==> src/rtl/led_ramp_sequencer.sv <==
`default_nettype none
// ============================================================================
// Module      : led_ramp_sequencer
// Description : Table-driven brightness sequencer for the LED PWM datapath.
//               Steps through N_ENTRIES {target, hold} entries. For each
//               entry the brightness register ramps one LSB per prescaler
//               tick toward the target. It then dwells for hold+1 ticks and
//               advances. At the end of the table it either wraps (loop=1)
//               or returns to idle with a one-cycle done pulse.
// Ports       : sys_clk, sys_rst       - clock, synchronous active-high reset
//               cfg_we/addr/target/hold - table write port, usable any time
//               prescale               - tick period minus 1, captured at start
//               start, stop, loop      - sequence control (stop wins)
//               brightness             - registered level to PWM comparator
//               entry_idx              - table entry currently being played
//               busy                   - sequencer active (state != IDLE)
//               done                   - pulse on normal completion
// Revision    : 1.0 - initial release
// ============================================================================
module led_ramp_sequencer #(
    parameter int N_ENTRIES = 4,
    parameter int BW        = 8,
    parameter int DIV_W     = 18
) (
    input  logic                         sys_clk,
    input  logic                         sys_rst,
    input  logic                         cfg_we,
    input  logic [$clog2(N_ENTRIES)-1:0] cfg_addr,
    input  logic [BW-1:0]                cfg_target,
    input  logic [BW-1:0]                cfg_hold,
    input  logic [DIV_W-1:0]             prescale,
    input  logic                         start,
    input  logic                         stop,
    input  logic                         loop,
    output logic [BW-1:0]                brightness,
    output logic [$clog2(N_ENTRIES)-1:0] entry_idx,
    output logic                         busy,
    output logic                         done
);

    localparam int              c_AW   = $clog2(N_ENTRIES);
    localparam logic [c_AW-1:0] c_LAST = c_AW'(N_ENTRIES - 1);

    typedef enum logic [1:0] {
        ST_IDLE = 2'd0,
        ST_RAMP = 2'd1,
        ST_HOLD = 2'd2
    } state_t;

    state_t           r_state;
    state_t           w_state_nxt;

    logic [BW-1:0]    r_tgt  [N_ENTRIES];
    logic [BW-1:0]    r_hold [N_ENTRIES];

    logic [DIV_W-1:0] r_prescale;
    logic [DIV_W-1:0] w_prescale_nxt;
    logic [DIV_W-1:0] r_presc_cnt;
    logic [DIV_W-1:0] w_presc_cnt_nxt;
    logic [BW-1:0]    r_brightness;
    logic [BW-1:0]    w_brightness_nxt;
    logic [BW-1:0]    r_hold_cnt;
    logic [BW-1:0]    w_hold_cnt_nxt;
    logic [c_AW-1:0]  r_idx;
    logic [c_AW-1:0]  w_idx_nxt;
    logic             r_done;
    logic             w_done_nxt;

    logic             w_busy;
    logic             w_tick;
    logic [BW-1:0]    w_cur_tgt;
    logic [BW-1:0]    w_cur_hold;

    assign w_busy     = (r_state != ST_IDLE);
    assign w_tick     = w_busy && (r_presc_cnt == '0);
    // Reading the table live means a write to the active entry takes effect
    // on the first tick evaluated after the write edge.
    assign w_cur_tgt  = r_tgt[r_idx];
    assign w_cur_hold = r_hold[r_idx];

    // ------------------------------------------------------------------
    // Pattern table
    // ------------------------------------------------------------------
    always_ff @(posedge sys_clk) begin
        if (sys_rst) begin
            for (int i = 0; i < N_ENTRIES; i++) begin
                r_tgt[i]  <= '0;
                r_hold[i] <= '0;
            end
        end else if (cfg_we) begin
            r_tgt[cfg_addr]  <= cfg_target;
            r_hold[cfg_addr] <= cfg_hold;
        end
    end

    // ------------------------------------------------------------------
    // State and datapath registers
    // ------------------------------------------------------------------
    always_ff @(posedge sys_clk) begin
        if (sys_rst) begin
            r_state      <= ST_IDLE;
            r_prescale   <= '0;
            r_presc_cnt  <= '0;
            r_brightness <= '0;
            r_hold_cnt   <= '0;
            r_idx        <= '0;
            r_done       <= 1'b0;
        end else begin
            r_state      <= w_state_nxt;
            r_prescale   <= w_prescale_nxt;
            r_presc_cnt  <= w_presc_cnt_nxt;
            r_brightness <= w_brightness_nxt;
            r_hold_cnt   <= w_hold_cnt_nxt;
            r_idx        <= w_idx_nxt;
            r_done       <= w_done_nxt;
        end
    end

    // ------------------------------------------------------------------
    // Next-state and datapath logic
    // ------------------------------------------------------------------
    always_comb begin
        w_state_nxt      = r_state;
        w_prescale_nxt   = r_prescale;
        w_presc_cnt_nxt  = r_presc_cnt;
        w_brightness_nxt = r_brightness;
        w_hold_cnt_nxt   = r_hold_cnt;
        w_idx_nxt        = r_idx;
        w_done_nxt       = 1'b0;

        // Prescaler free-runs while busy; the FSM may override on start.
        if (w_busy) begin
            if (w_tick) begin
                w_presc_cnt_nxt = r_prescale;
            end else begin
                w_presc_cnt_nxt = r_presc_cnt - DIV_W'(1);
            end
        end

        case (r_state)
            ST_IDLE: begin
                // Brightness is left alone so a new run ramps from wherever
                // the previous run stopped.
                if (start && !stop) begin
                    w_state_nxt     = ST_RAMP;
                    w_idx_nxt       = '0;
                    w_prescale_nxt  = prescale;
                    w_presc_cnt_nxt = prescale;
                end
            end

            ST_RAMP: begin
                if (stop) begin
                    w_state_nxt = ST_IDLE;
                end else if (w_tick) begin
                    if (r_brightness < w_cur_tgt) begin
                        w_brightness_nxt = r_brightness + BW'(1);
                    end else if (r_brightness > w_cur_tgt) begin
                        w_brightness_nxt = r_brightness - BW'(1);
                    end else begin
                        // Equality is only detected on a tick, so arrival
                        // costs one extra tick before the dwell starts.
                        w_state_nxt    = ST_HOLD;
                        w_hold_cnt_nxt = w_cur_hold;
                    end
                end
            end

            ST_HOLD: begin
                if (stop) begin
                    w_state_nxt = ST_IDLE;
                end else if (w_tick) begin
                    if (r_hold_cnt != '0) begin
                        w_hold_cnt_nxt = r_hold_cnt - BW'(1);
                    end else if (r_idx != c_LAST) begin
                        w_idx_nxt   = r_idx + c_AW'(1);
                        w_state_nxt = ST_RAMP;
                    end else if (loop) begin
                        w_idx_nxt   = '0;
                        w_state_nxt = ST_RAMP;
                    end else begin
                        // Index stays on the last entry after completion.
                        w_state_nxt = ST_IDLE;
                        w_done_nxt  = 1'b1;
                    end
                end
            end

            default: begin
                w_state_nxt = ST_IDLE;
            end
        endcase
    end

    assign brightness = r_brightness;
    assign entry_idx  = r_idx;
    assign busy       = w_busy;
    assign done       = r_done;

endmodule
`default_nettype wire

==> config.mk <==
export PLATFORM = asap7
export DESIGN_NAME = led_ramp_sequencer
export DESIGN_NICKNAME = d
export VERILOG_FILES = /design/src/rtl/led_ramp_sequencer.sv
export SDC_FILE = /design/constraint.sdc
export NUM_CORES = 1
export LEC_CHECK = 0
export BUFFER_PORTS_ARGS = -buffer_cell BUFx4_ASAP7_75t_R
export CORE_MARGIN = 0.5
export CORE_UTILIZATION = 61
export CORNER = BC
export DETAILED_ROUTE_END_ITERATION = 8
export PLACE_DENSITY_LB_ADDON = 0.08
export SLEW_MARGIN = 20
export SYNTH_ARGS = -nofsm -noshare
export SYNTH_HDL_FRONTEND = slang
export SYNTH_SLANG_ARGS = --single-unit
==> constraint.sdc <==
# times in ps, capacitances in fF
create_clock -name sys_clk -period 400 [get_ports sys_clk]
set_input_delay 80 -clock sys_clk [delete_from_list [all_inputs] [get_ports sys_clk]]
set_output_delay 80 -clock sys_clk [all_outputs]
set_load 0.5 [all_outputs]
==> flow_summary.toml, run 1 <==
[finish]
drive_gt1_frac = 0.367
nNetsFinal = 836
fillers = 813
area_growth_pct = 11.2
antennaDiodeCount = 0

[global_routing]
overflow = 0
grt_max_degree = 45
grt_pass1_vias = 6509
grt_pass1_wl_um = 3040
track_usage = 0.123

[clocking]
htreeDepth = 4
cts_buffer_depth = 2
hold_buffers = 0
cts.sinks = 123
path_clk_slew_ps = 12
cts_buffers = 17
cts_tree = "built"
cts_resized = 0
clk_latency_ps = 64
cts_setup_buffers = 0
cts-root-buf = "BUFx4"

[sta]
fin_tns_setup_ps = 0
slew_headroom = 0.494
setup_violations = 0
slew_violations = 0
whs_ps = 37.5
hold_viol_final = 0
period_needed_ps = 363
max_slew.worst_pin.slew_ps = 162
max_freq_ghz = 2.75
min_period_over_period = 0.908
fin_skew_ps = 6.57
final.setup.worst_slack_ps = 36.9
rsz0062_at_grt = "false"

[worst_setup_path]
reg2regPathDepth = 13
crit_arrival_ps = 419
path_cells = "INVx2, AOI211x1, OA21x2, OR4x1, OR4x2, OAI21x1, INVx1, FAx1, AND3x1, OA211x2, AOI22x1, OA21x2, OA21x2"
critPathKind = "reg2reg"
crit_top_cell = "OA21x2"
slowest_stage = "DFFHQNx1"
r2r-end = "brightness[6]$_SDFFE_PP0P_"
cpPeakStageDelay_ps = 58
reg2reg_slack_ps = 37
cp.required_ps = 456
cp-end-kind = "flop"
startpoint_type = "flop"
critPathMaxFanout = 12

[drt]
num_vias = 7123
first_pass_iters = 4
wl_m4_um = 146
drt-total-wl_um = 1870
dr_wl_m3_um = 957
drt-initial-drc-count = 184
routed_via_density = 7.93
ant_nets = 0
drt-wirelength-per-cell_um = 2.08
drc = 0
m2_length_um = 720

[floorplan]
num_io_pins = 54
fp-row-count = 46
die-area_um2 = 188
die_h_um = 13.7
coreArea_um2 = 157
die_w_um = 13.7
start_util = 0.629

[synthesis]
ys.warnings.count = 1
async_flop_share = 0
ys_top_cells_by_area = "DFFHQNx1, OA21x2, OA211x2"
syn-cell-area_um2 = 98.7
seq_area_frac_synth = 0.363
synth_cell_types = 41
synth_top_area_cell = "DFFHQNx1"
synth-main-ff-cell = "DFFHQNx1"
ys_ff_latch = 123
syn_area_per_cell_um2 = 0.129
synth_top_area_frac = 0.363
netlist_instances = 764
syn_nets = 807

[place]
io_buffers = 53
gp_congestion = 0.563
place_hpwl_um = 1310
dpl_worst_slack_ps = 42.5

[worst_hold_path]
hold_path_startpoint = "cfg_target[5]"
holdPathStages = 2
holdPathEnd = "r_tgt[0][5]$_SDFFCE_PN0P_"
hold_class = "in2reg"

[power_and_ir_drop]
p_leak_nw = 73.6
p_total_mw = 1.63
p_per_area_nw_per_um2 = 14800
ir_drop_mv = 4.07

[run_status]
status = "completed"

[flow_run]
cap_violations = 0
## area by class of cell
cell class              count  area, um^2  area share
clock buffers              27        5.72      0.0520
multi-input cells         523        55.7       0.507
flip-flops and latches    123        35.9       0.327
well taps                  92        2.68      0.0244
clock inverters             5       0.423     0.00385
inverters                  60        2.67      0.0243
repair buffers             68        6.78      0.0617
## cell usage in the layout (no fill, tap or decap), types with 4 or more instances in the layout
cell type	count
OR3x1	18
OA211x2	44
XOR2x2	9
XNOR2x2	7
AOI211x1	6
NOR2x1	45
OA21x2	98
BUFx4	54
AO32x1	14
AO221x1	13
AND4x1	11
AND3x1	43
AOI21x1	14
AO21x1	40
INVx1	58
AND5x1	5
BUFx3	14
OR4x1	5
BUFx10	16
INVx3	4
NAND2x1	58
AO211x2	6
OR2x2	5
DFFHQNx1	123
AND2x2	17
OAI21x1	44
## power by group
| group | internal (mW) | switching [mW] | total (mW) |
|---|---|---|---|
| combinational | 0.242 | 0.209 | 0.451 |
| sequential | 0.524 | 0.0403 | 0.564 |
| clock | 0.409 | 0.203 | 0.612 |
| total | 1.18 | 0.453 | 1.63 |
## through the flow
stage          cell area (um^2)  utilization  std cells
6_report                    110        0.700        898
5_1_grt                     110        0.700        898
4_1_cts                     110        0.700        898
3_5_place_dp                104        0.661        866
2_1_floorplan              98.7            -        764
3_3_place_gp                104        0.661        866
## worst max path at each step
| stage | startpoint | to | slack, ps | depth (start not counted) |
|---|---|---|---|---|
| 4_1_cts | flop | brightness[6]$_SDFFE_PP0P_ | 41 | 13 |
| 3_3_place_gp | flop | brightness[6]$_SDFFE_PP0P_ | 51 | 13 |
| 6_report | flop | brightness[6]$_SDFFE_PP0P_ | 37 | 13 |
| 5_1_grt | flop | brightness[6]$_SDFFE_PP0P_ | 28 | 13 |
| 2_1_floorplan | flop | brightness[6]$_SDFFE_PP0P_ | 54 | 15 |
| 3_5_place_dp | flop | brightness[6]$_SDFFE_PP0P_ | 43 | 13 |
## worst max-delay path: cells and delay by family (launching register included)
kind	cells	cell delay (ps)
fa+ha+maj	1	27
flops	1	58
buf+inv	2	44
simple gates	3	86
compound gates	7	138
## Yosys cell counts, types with 2 or more instances
| master | number |
|---|---|
| AND2x2 | 17 |
| AND2x4 | 3 |
| AND3x1 | 43 |
| AND4x1 | 11 |
| AND5x1 | 5 |
| AO211x2 | 6 |
| AO21x1 | 40 |
| AO221x1 | 13 |
| AO32x1 | 14 |
| AOI211x1 | 6 |
| AOI21x1 | 14 |
| AOI22x1 | 3 |
| BUFx2 | 52 |
| BUFx3 | 2 |
| BUFx6f | 3 |
| DFFHQNx1 | 123 |
| INVx1 | 58 |
| NAND2x1 | 58 |
| NOR2x1 | 45 |
| NOR3x1 | 3 |
| OA211x2 | 44 |
| OA21x2 | 98 |
| OAI21x1 | 44 |
| OR2x2 | 5 |
| OR3x1 | 18 |
| OR4x1 | 5 |
| OR5x1 | 2 |
| XNOR2x1 | 2 |
| XNOR2x2 | 7 |
| XOR2x2 | 9 |
## per-layer routing
layer | share of wire | track usage | up-vias
M7 | 0 | 0 | -
M6 | 0 | 0 | 0
M5 | 0.022 | 0.0341 | 0
M4 | 0.078 | 0.0285 | 54
M3 | 0.51 | 0.252 | 372
M2 | 0.39 | 0.278 | 3931
M1 | - | - | 2766
## logic make-up (layout without fill, tap and decap cells)
group | after synthesis | after routing | synth area share
buffers and inverters | 118 | 160 | 0.0728
and+or+nand+nor | 216 | 216 | 0.200
adders and majority gates | 2 | 2 | 0.00340
DFF | 123 | 123 | 0.363
xor gates and xnor gates | 18 | 18 | 0.0295
AOI/OAI and AO/OA | 287 | 287 | 0.331
## sequential cells by signal, indices dropped and copies added (netlist names), 2 cells and up, named ones only
signal	count
entry_idx	2
brightness	8
r_prescale	18
r_hold_cnt	8
r_hold	32
r_presc_cnt	18
r_state	2
r_tgt	32
No activity file was read; power rests on OpenSTA's default activity.
==> run 2: changes to the inputs <==
--- a/config.mk
+++ b/config.mk
@@ -6,8 +6,11 @@
 export NUM_CORES = 1
 export LEC_CHECK = 0
 export BUFFER_PORTS_ARGS = -buffer_cell BUFx4_ASAP7_75t_R
+export CAP_MARGIN = 5
+export CELL_PAD_IN_SITES_DETAIL_PLACEMENT = 1
+export CELL_PAD_IN_SITES_GLOBAL_PLACEMENT = 1
 export CORE_MARGIN = 0.5
-export CORE_UTILIZATION = 61
+export CORE_UTILIZATION = 49
 export CORNER = BC
 export DETAILED_ROUTE_END_ITERATION = 8
 export PLACE_DENSITY_LB_ADDON = 0.08
==> flow_summary.toml, run 2 (same netlist as run 1, synthesis figures left out) <==
[run_status]
status = "completed"

[power_and_ir_drop]
power.switching_mw = 0.485
p_per_area_nw_per_um2 = 15100
p_comb_frac = 0.272
power.internal_mw = 1.19
p_clk_frac = 0.393
seqPwrFrac = 0.335
p_leak_nw = 74.2
ir_drop_mv = 4.18
switching_share = 0.289

[global_routing]
track_usage = 0.113
grt_max_degree = 41
overflow = 0
grt_pass1_wl_um = 3360
grt_pass1_vias = 6929

[finish]
final_cell_area_um2 = 111
antennaDiodeCount = 0
reg_top3 = "r_hold: 32 flops, r_tgt: 32 flops"
final_common_cell = "DFFHQNx1"
area_growth_pct = 12.4
nNetsFinal = 837
drive_gt1_frac = 0.368
mostFrequentLayoutCells = "DFFHQNx1, OA21x2, INVx1, NAND2x1, BUFx4"

[sta]
fin_skew_ps = 4.40
min_period_over_period = 0.895
max_freq_ghz = 2.79
rsz0062_at_grt = "false"
slew_headroom = 0.483
period_needed_ps = 358
max_slew.worst_pin.slew_ps = 165
slew_violations = 0
hold_viol_final = 0
fin_tns_setup_ps = 0
setup_violations = 0

[drt]
num_vias = 7060
drt-total-wl_um = 2100
drc = 0
drt-wirelength-per-cell_um = 2.30
dr_wl_m3_um = 1080
ant_nets = 0
drt-initial-drc-count = 149
routed_via_density = 7.75
first_pass_iters = 4
wl_m4_um = 124
m2_length_um = 855

[floorplan]
die-area_um2 = 231
fp-row-count = 52
die_h_um = 15.2
start_util = 0.497
die_w_um = 15.2
num_io_pins = 54
coreArea_um2 = 199

[clocking]
cts.sinks = 123
hold_buffers = 0
cts_tree = "built"
cts_buffers = 17
htreeDepth = 4
clk_latency_ps = 63
cts_resized = 0
cts-root-buf = "BUFx4"
cts_buffer_depth = 2
path_clk_slew_ps = 14
cts_setup_buffers = 0

[worst_hold_path]
hold_class = "in2reg"

[worst_setup_path]
critPathKind = "reg2reg"
path_cells = "BUFx3, AND2x2, AO211x2, AOI21x1, OR4x1, OR4x2, OAI21x1, INVx1, FAx1, AND3x1, OA211x2, AOI22x1, OA21x2, OA21x2"
cp.depth = 14
crit_top_cell = "OA21x2"
crit_family = "compound AO/OA/AOI/OAI gates"
crit_arrival_ps = 415
cp-end-kind = "flop"
cpPeakStageDelay_ps = 45
cp-endpoint = "brightness[6]$_SDFFE_PP0P_"
cp.required_ps = 458
slowest_stage = "DFFHQNx1"
critPathBufInv = 2
r2r-end = "brightness[6]$_SDFFE_PP0P_"
reg2reg_slack_ps = 42
startpoint_type = "flop"
critPathMaxFanout = 26
reg2regPathDepth = 14

[place]
gp_congestion = 0.563
post_dp_cell_area_um2 = 104
place_hpwl_um = 1480
io_buffers = 53

[flow_run]
cap_violations = 0
-- run 2: worst min path at each step --
stage	startpoint	end	slack (ps)	cells after the start
2_1_floorplan	r_hold[3][7]$_DFFE_PP_	r_hold[3][7]$_DFFE_PP_	44	2
3_3_place_gp	r_hold[3][7]$_DFFE_PP_	r_hold[3][7]$_DFFE_PP_	45	2
3_5_place_dp	r_hold[3][5]$_DFFE_PP_	r_hold[3][5]$_DFFE_PP_	45	2
4_1_cts	cfg_target[3]	r_tgt[1][3]$_SDFFCE_PN0P_	38	2
5_1_grt	cfg_target[3]	r_tgt[1][3]$_SDFFCE_PN0P_	36	2
6_report	cfg_hold[1]	r_hold[0][1]$_SDFFCE_PN0P_	39	2
-- run 2: worst reg2reg max path, stage delays in order, from the launching register on --
cell and delay (ps):
DFFHQNx1 45, BUFx3 36, AND2x2 26, AO211x2 20, AOI21x1 12, OR4x1 28
OR4x2 40, OAI21x1 15, INVx1 10, FAx1 28, AND3x1 22, OA211x2 23
AOI22x1 13, OA21x2 19, OA21x2 16
-- run 2: metrics by stage --
stage | cells | utilization | worst slack, ps | power (mW) | hold slack [ps]
floorplan | 764 | - | 53.7 | 0.971 | 43.6
global placement | 879 | 0.524 | 50.6 | 1.02 | 44.5
detailed placement | 879 | 0.524 | 42.5 | 1.03 | 45.0
CTS | 911 | 0.559 | 42.8 | 1.68 | 37.7
global route | 911 | 0.559 | 31.6 | 1.72 | 35.6
finish | 911 | 0.559 | 42.1 | 1.68 | 38.9
-- run 2: per-layer routing --
metal  global-route usage  vias to the layer above  share of wire
M1                      -                     2768              -
M2                  0.258                     3959           0.41
M3                  0.242                      284           0.52
M4                 0.0280                       49          0.059
M5                 0.0203                        0          0.014
M6                      0                        0              0
M7                      0                        -              0
-- run 2: layout make-up --
cell class                      instances  area [um^2]
Inverter                               60         2.67
Sequential cell                       123         35.9
Clock buffer                           23         5.63
Clock inverter                          9         1.20
Fill cell                            1365         87.7
Tap cell                              104         3.03
Multi-Input combinational cell        523         55.7
Timing Repair Buffer                   69         6.87
-- run 2: power groups by stage --
stage / combinational [mW] / clock, mW / sequential (mW)
floorplan: 0.402 / 0 / 0.569
global placement: 0.450 / 0 / 0.575
detailed placement: 0.455 / 0 / 0.576
CTS: 0.457 / 0.662 / 0.561
global route: 0.475 / 0.679 / 0.563
finish: 0.456 / 0.658 / 0.561
==> run 3: changes to the inputs <==
--- a/config.mk
+++ b/config.mk
@@ -10,7 +10,7 @@
 export CELL_PAD_IN_SITES_DETAIL_PLACEMENT = 1
 export CELL_PAD_IN_SITES_GLOBAL_PLACEMENT = 1
 export CORE_MARGIN = 0.5
-export CORE_UTILIZATION = 49
+export CORE_UTILIZATION = 44
 export CORNER = BC
 export DETAILED_ROUTE_END_ITERATION = 8
 export PLACE_DENSITY_LB_ADDON = 0.08
==> constraint.sdc (replaced) <==
# times in ps, capacitances in fF
create_clock -name sys_clk -period 309 [get_ports sys_clk]
set_input_delay 61.8 -clock sys_clk [delete_from_list [all_inputs] [get_ports sys_clk]]
set_output_delay 61.8 -clock sys_clk [all_outputs]
set_load 0.5 [all_outputs]
==> flow_summary.toml, run 3 (same netlist as run 1, synthesis figures left out) <==
[worst_setup_path]
crit_top_cell = "OA21x2"
cp-end-kind = "flop"
path_cells = "BUFx6f, BUFx4, OA21x2, AO21x1, XNOR2x1, OR4x2, OAI21x1, INVx2, FAx1, AND3x1, OA211x2, AOI22x1, OA21x2, OA21x2"
slowest_stage = "DFFHQNx1"
cp.depth = 14
critPathBufInv = 3
startpoint_type = "flop"
crit_family = "compound AO/OA/AOI/OAI gates"
critPathMaxFanout = 6
crit_arrival_ps = 373
critPathKind = "reg2reg"
cp.required_ps = 363
cpPeakStageDelay_ps = 43
reg2regPathDepth = 14

[worst_hold_path]
hold_class = "in2reg"
holdPathStages = 2

[sta]
fin_tns_setup_ps = -22.4
hold_viol_final = 0
slew_headroom = 0.559
max_freq_ghz = 3.14
max_slew.worst_pin.slew_ps = 141
min_period_over_period = 1.03
setup_violations = 6
whs_ps = 18.1
fin_skew_ps = 8.62
slew_violations = 0
rsz0062_at_grt = "true"
final.setup.worst_slack_ps = -9.58
period_needed_ps = 319

[floorplan]
coreArea_um2 = 221
die_w_um = 16.0
num_io_pins = 54
die-area_um2 = 255
start_util = 0.446
fp-row-count = 55
die_h_um = 16.0

[power_and_ir_drop]
seqPwrFrac = 0.352
power.internal_mw = 1.47
p_comb_frac = 0.301
power.switching_mw = 0.602
p_per_area_nw_per_um2 = 18000
ir_drop_mv = 4.69
p_clk_frac = 0.346
switching_share = 0.291
p_leak_nw = 80.5

[drt]
m2_length_um = 909
dr_wl_m3_um = 1120
wl_m4_um = 98
routed_via_density = 7.56
drt-initial-drc-count = 162
num_vias = 7285
drt-total-wl_um = 2160
drt-wirelength-per-cell_um = 2.24
ant_nets = 0
first_pass_iters = 4
drc = 0

[finish]
final_cell_area_um2 = 115
area_growth_pct = 16.5
mostFrequentLayoutCells = "DFFHQNx1, OA21x2, INVx1"
final_common_cell = "DFFHQNx1"
drive_gt1_frac = 0.410
antennaDiodeCount = 0
nNetsFinal = 885
reg_top3 = "r_hold: 32 flops, r_tgt: 32 flops"

[run_status]
status = "finished, violations left"
failed_checks = "setup timing"

[global_routing]
track_usage = 0.102
grt_max_degree = 41
grt_pass1_vias = 7089
grt_pass1_wl_um = 3450
overflow = 0

[clocking]
cts_buffer_depth = 2
cts_tree = "built"
cts.sinks = 123
clk_latency_ps = 65
htreeDepth = 4
cts_buffers = 17
cts-root-buf = "BUFx4"
path_clk_slew_ps = 13
hold_buffers = 0

[place]
gp_congestion = 0.536
dpl_worst_slack_ps = -13.1
io_buffers = 53
place_hpwl_um = 1530
post_dp_cell_area_um2 = 108

[flow_run]
cap_violations = 0
==> run 3: changes by cell type in the layout (fill, tap and decap cells not counted), moves of 2 or more <==
cell,delta
BUFx4,+2
BUFx6f,+7
BUFx3,+36
NAND2x2,+3
BUFx2,+2
BUFx12f,+2
BUFx24,-3
BUFx4f,+2
NAND2x1,-3
INVx6,-3
INVx3,+3
==> run 3: timing repair <==
action,4_1_cts,5_1_grt
cloned,0,4
hold endpoints to repair,0,0
setup buffers,0,5
setup endpoints to repair,2,17
gates resized for setup,7,13
pin swaps,1,12
==> run 3: power groups by stage <==
stage	sequential [mW]	combinational [mW]	clock [mW]
2_1_floorplan	0.736	0.522	0
3_3_place_gp	0.746	0.608	0
3_5_place_dp	0.747	0.613	0
4_1_cts	0.730	0.616	0.724
5_1_grt	0.732	0.650	0.746
6_report	0.729	0.624	0.717
==> run 3: layout make-up <==
type,count,area [um^2]
clock buffers,24,4.86
clock inverters,7,0.598
fillers,1474,106
inverters,60,2.74
multi-input cells,523,55.9
flip-flops and latches,123,35.9
well taps,110,3.21
repair buffers,117,11.8
==> run 3: per-layer routing <==
metal | up-vias | part of all wire | GRT usage
M1 | 2863 | - | -
M2 | 4119 | 0.42 | 0.236
M5 | 2 | 0.015 | 0.0226
M3 | 265 | 0.52 | 0.217
M4 | 36 | 0.045 | 0.0204
M6 | 0 | 0 | 0
M7 | - | 0 | 0
==> run 3: worst paths after layout <==
| path | start | end | slack [ps] |
|---|---|---|---|
| min | cfg_target[4] | r_tgt[1][4]$_SDFFCE_PN0P_ | 18 |
| max reg2reg | flop | brightness[6]$_SDFFE_PP0P_ | -10 |
| min reg2reg | r_hold[3][3]$_DFFE_PP_ | r_hold[3][3]$_DFFE_PP_ | 46 |
| max | flop | brightness[6]$_SDFFE_PP0P_ | -10 |
==> run 3: through the flow <==
stage,util,instances,total power [mW]
6_report,0.520,964,2.07
5_1_grt,0.520,964,2.13
2_1_floorplan,-,764,1.26
3_3_place_gp,0.488,924,1.35
4_1_cts,0.514,955,2.07
3_5_place_dp,0.488,924,1.36
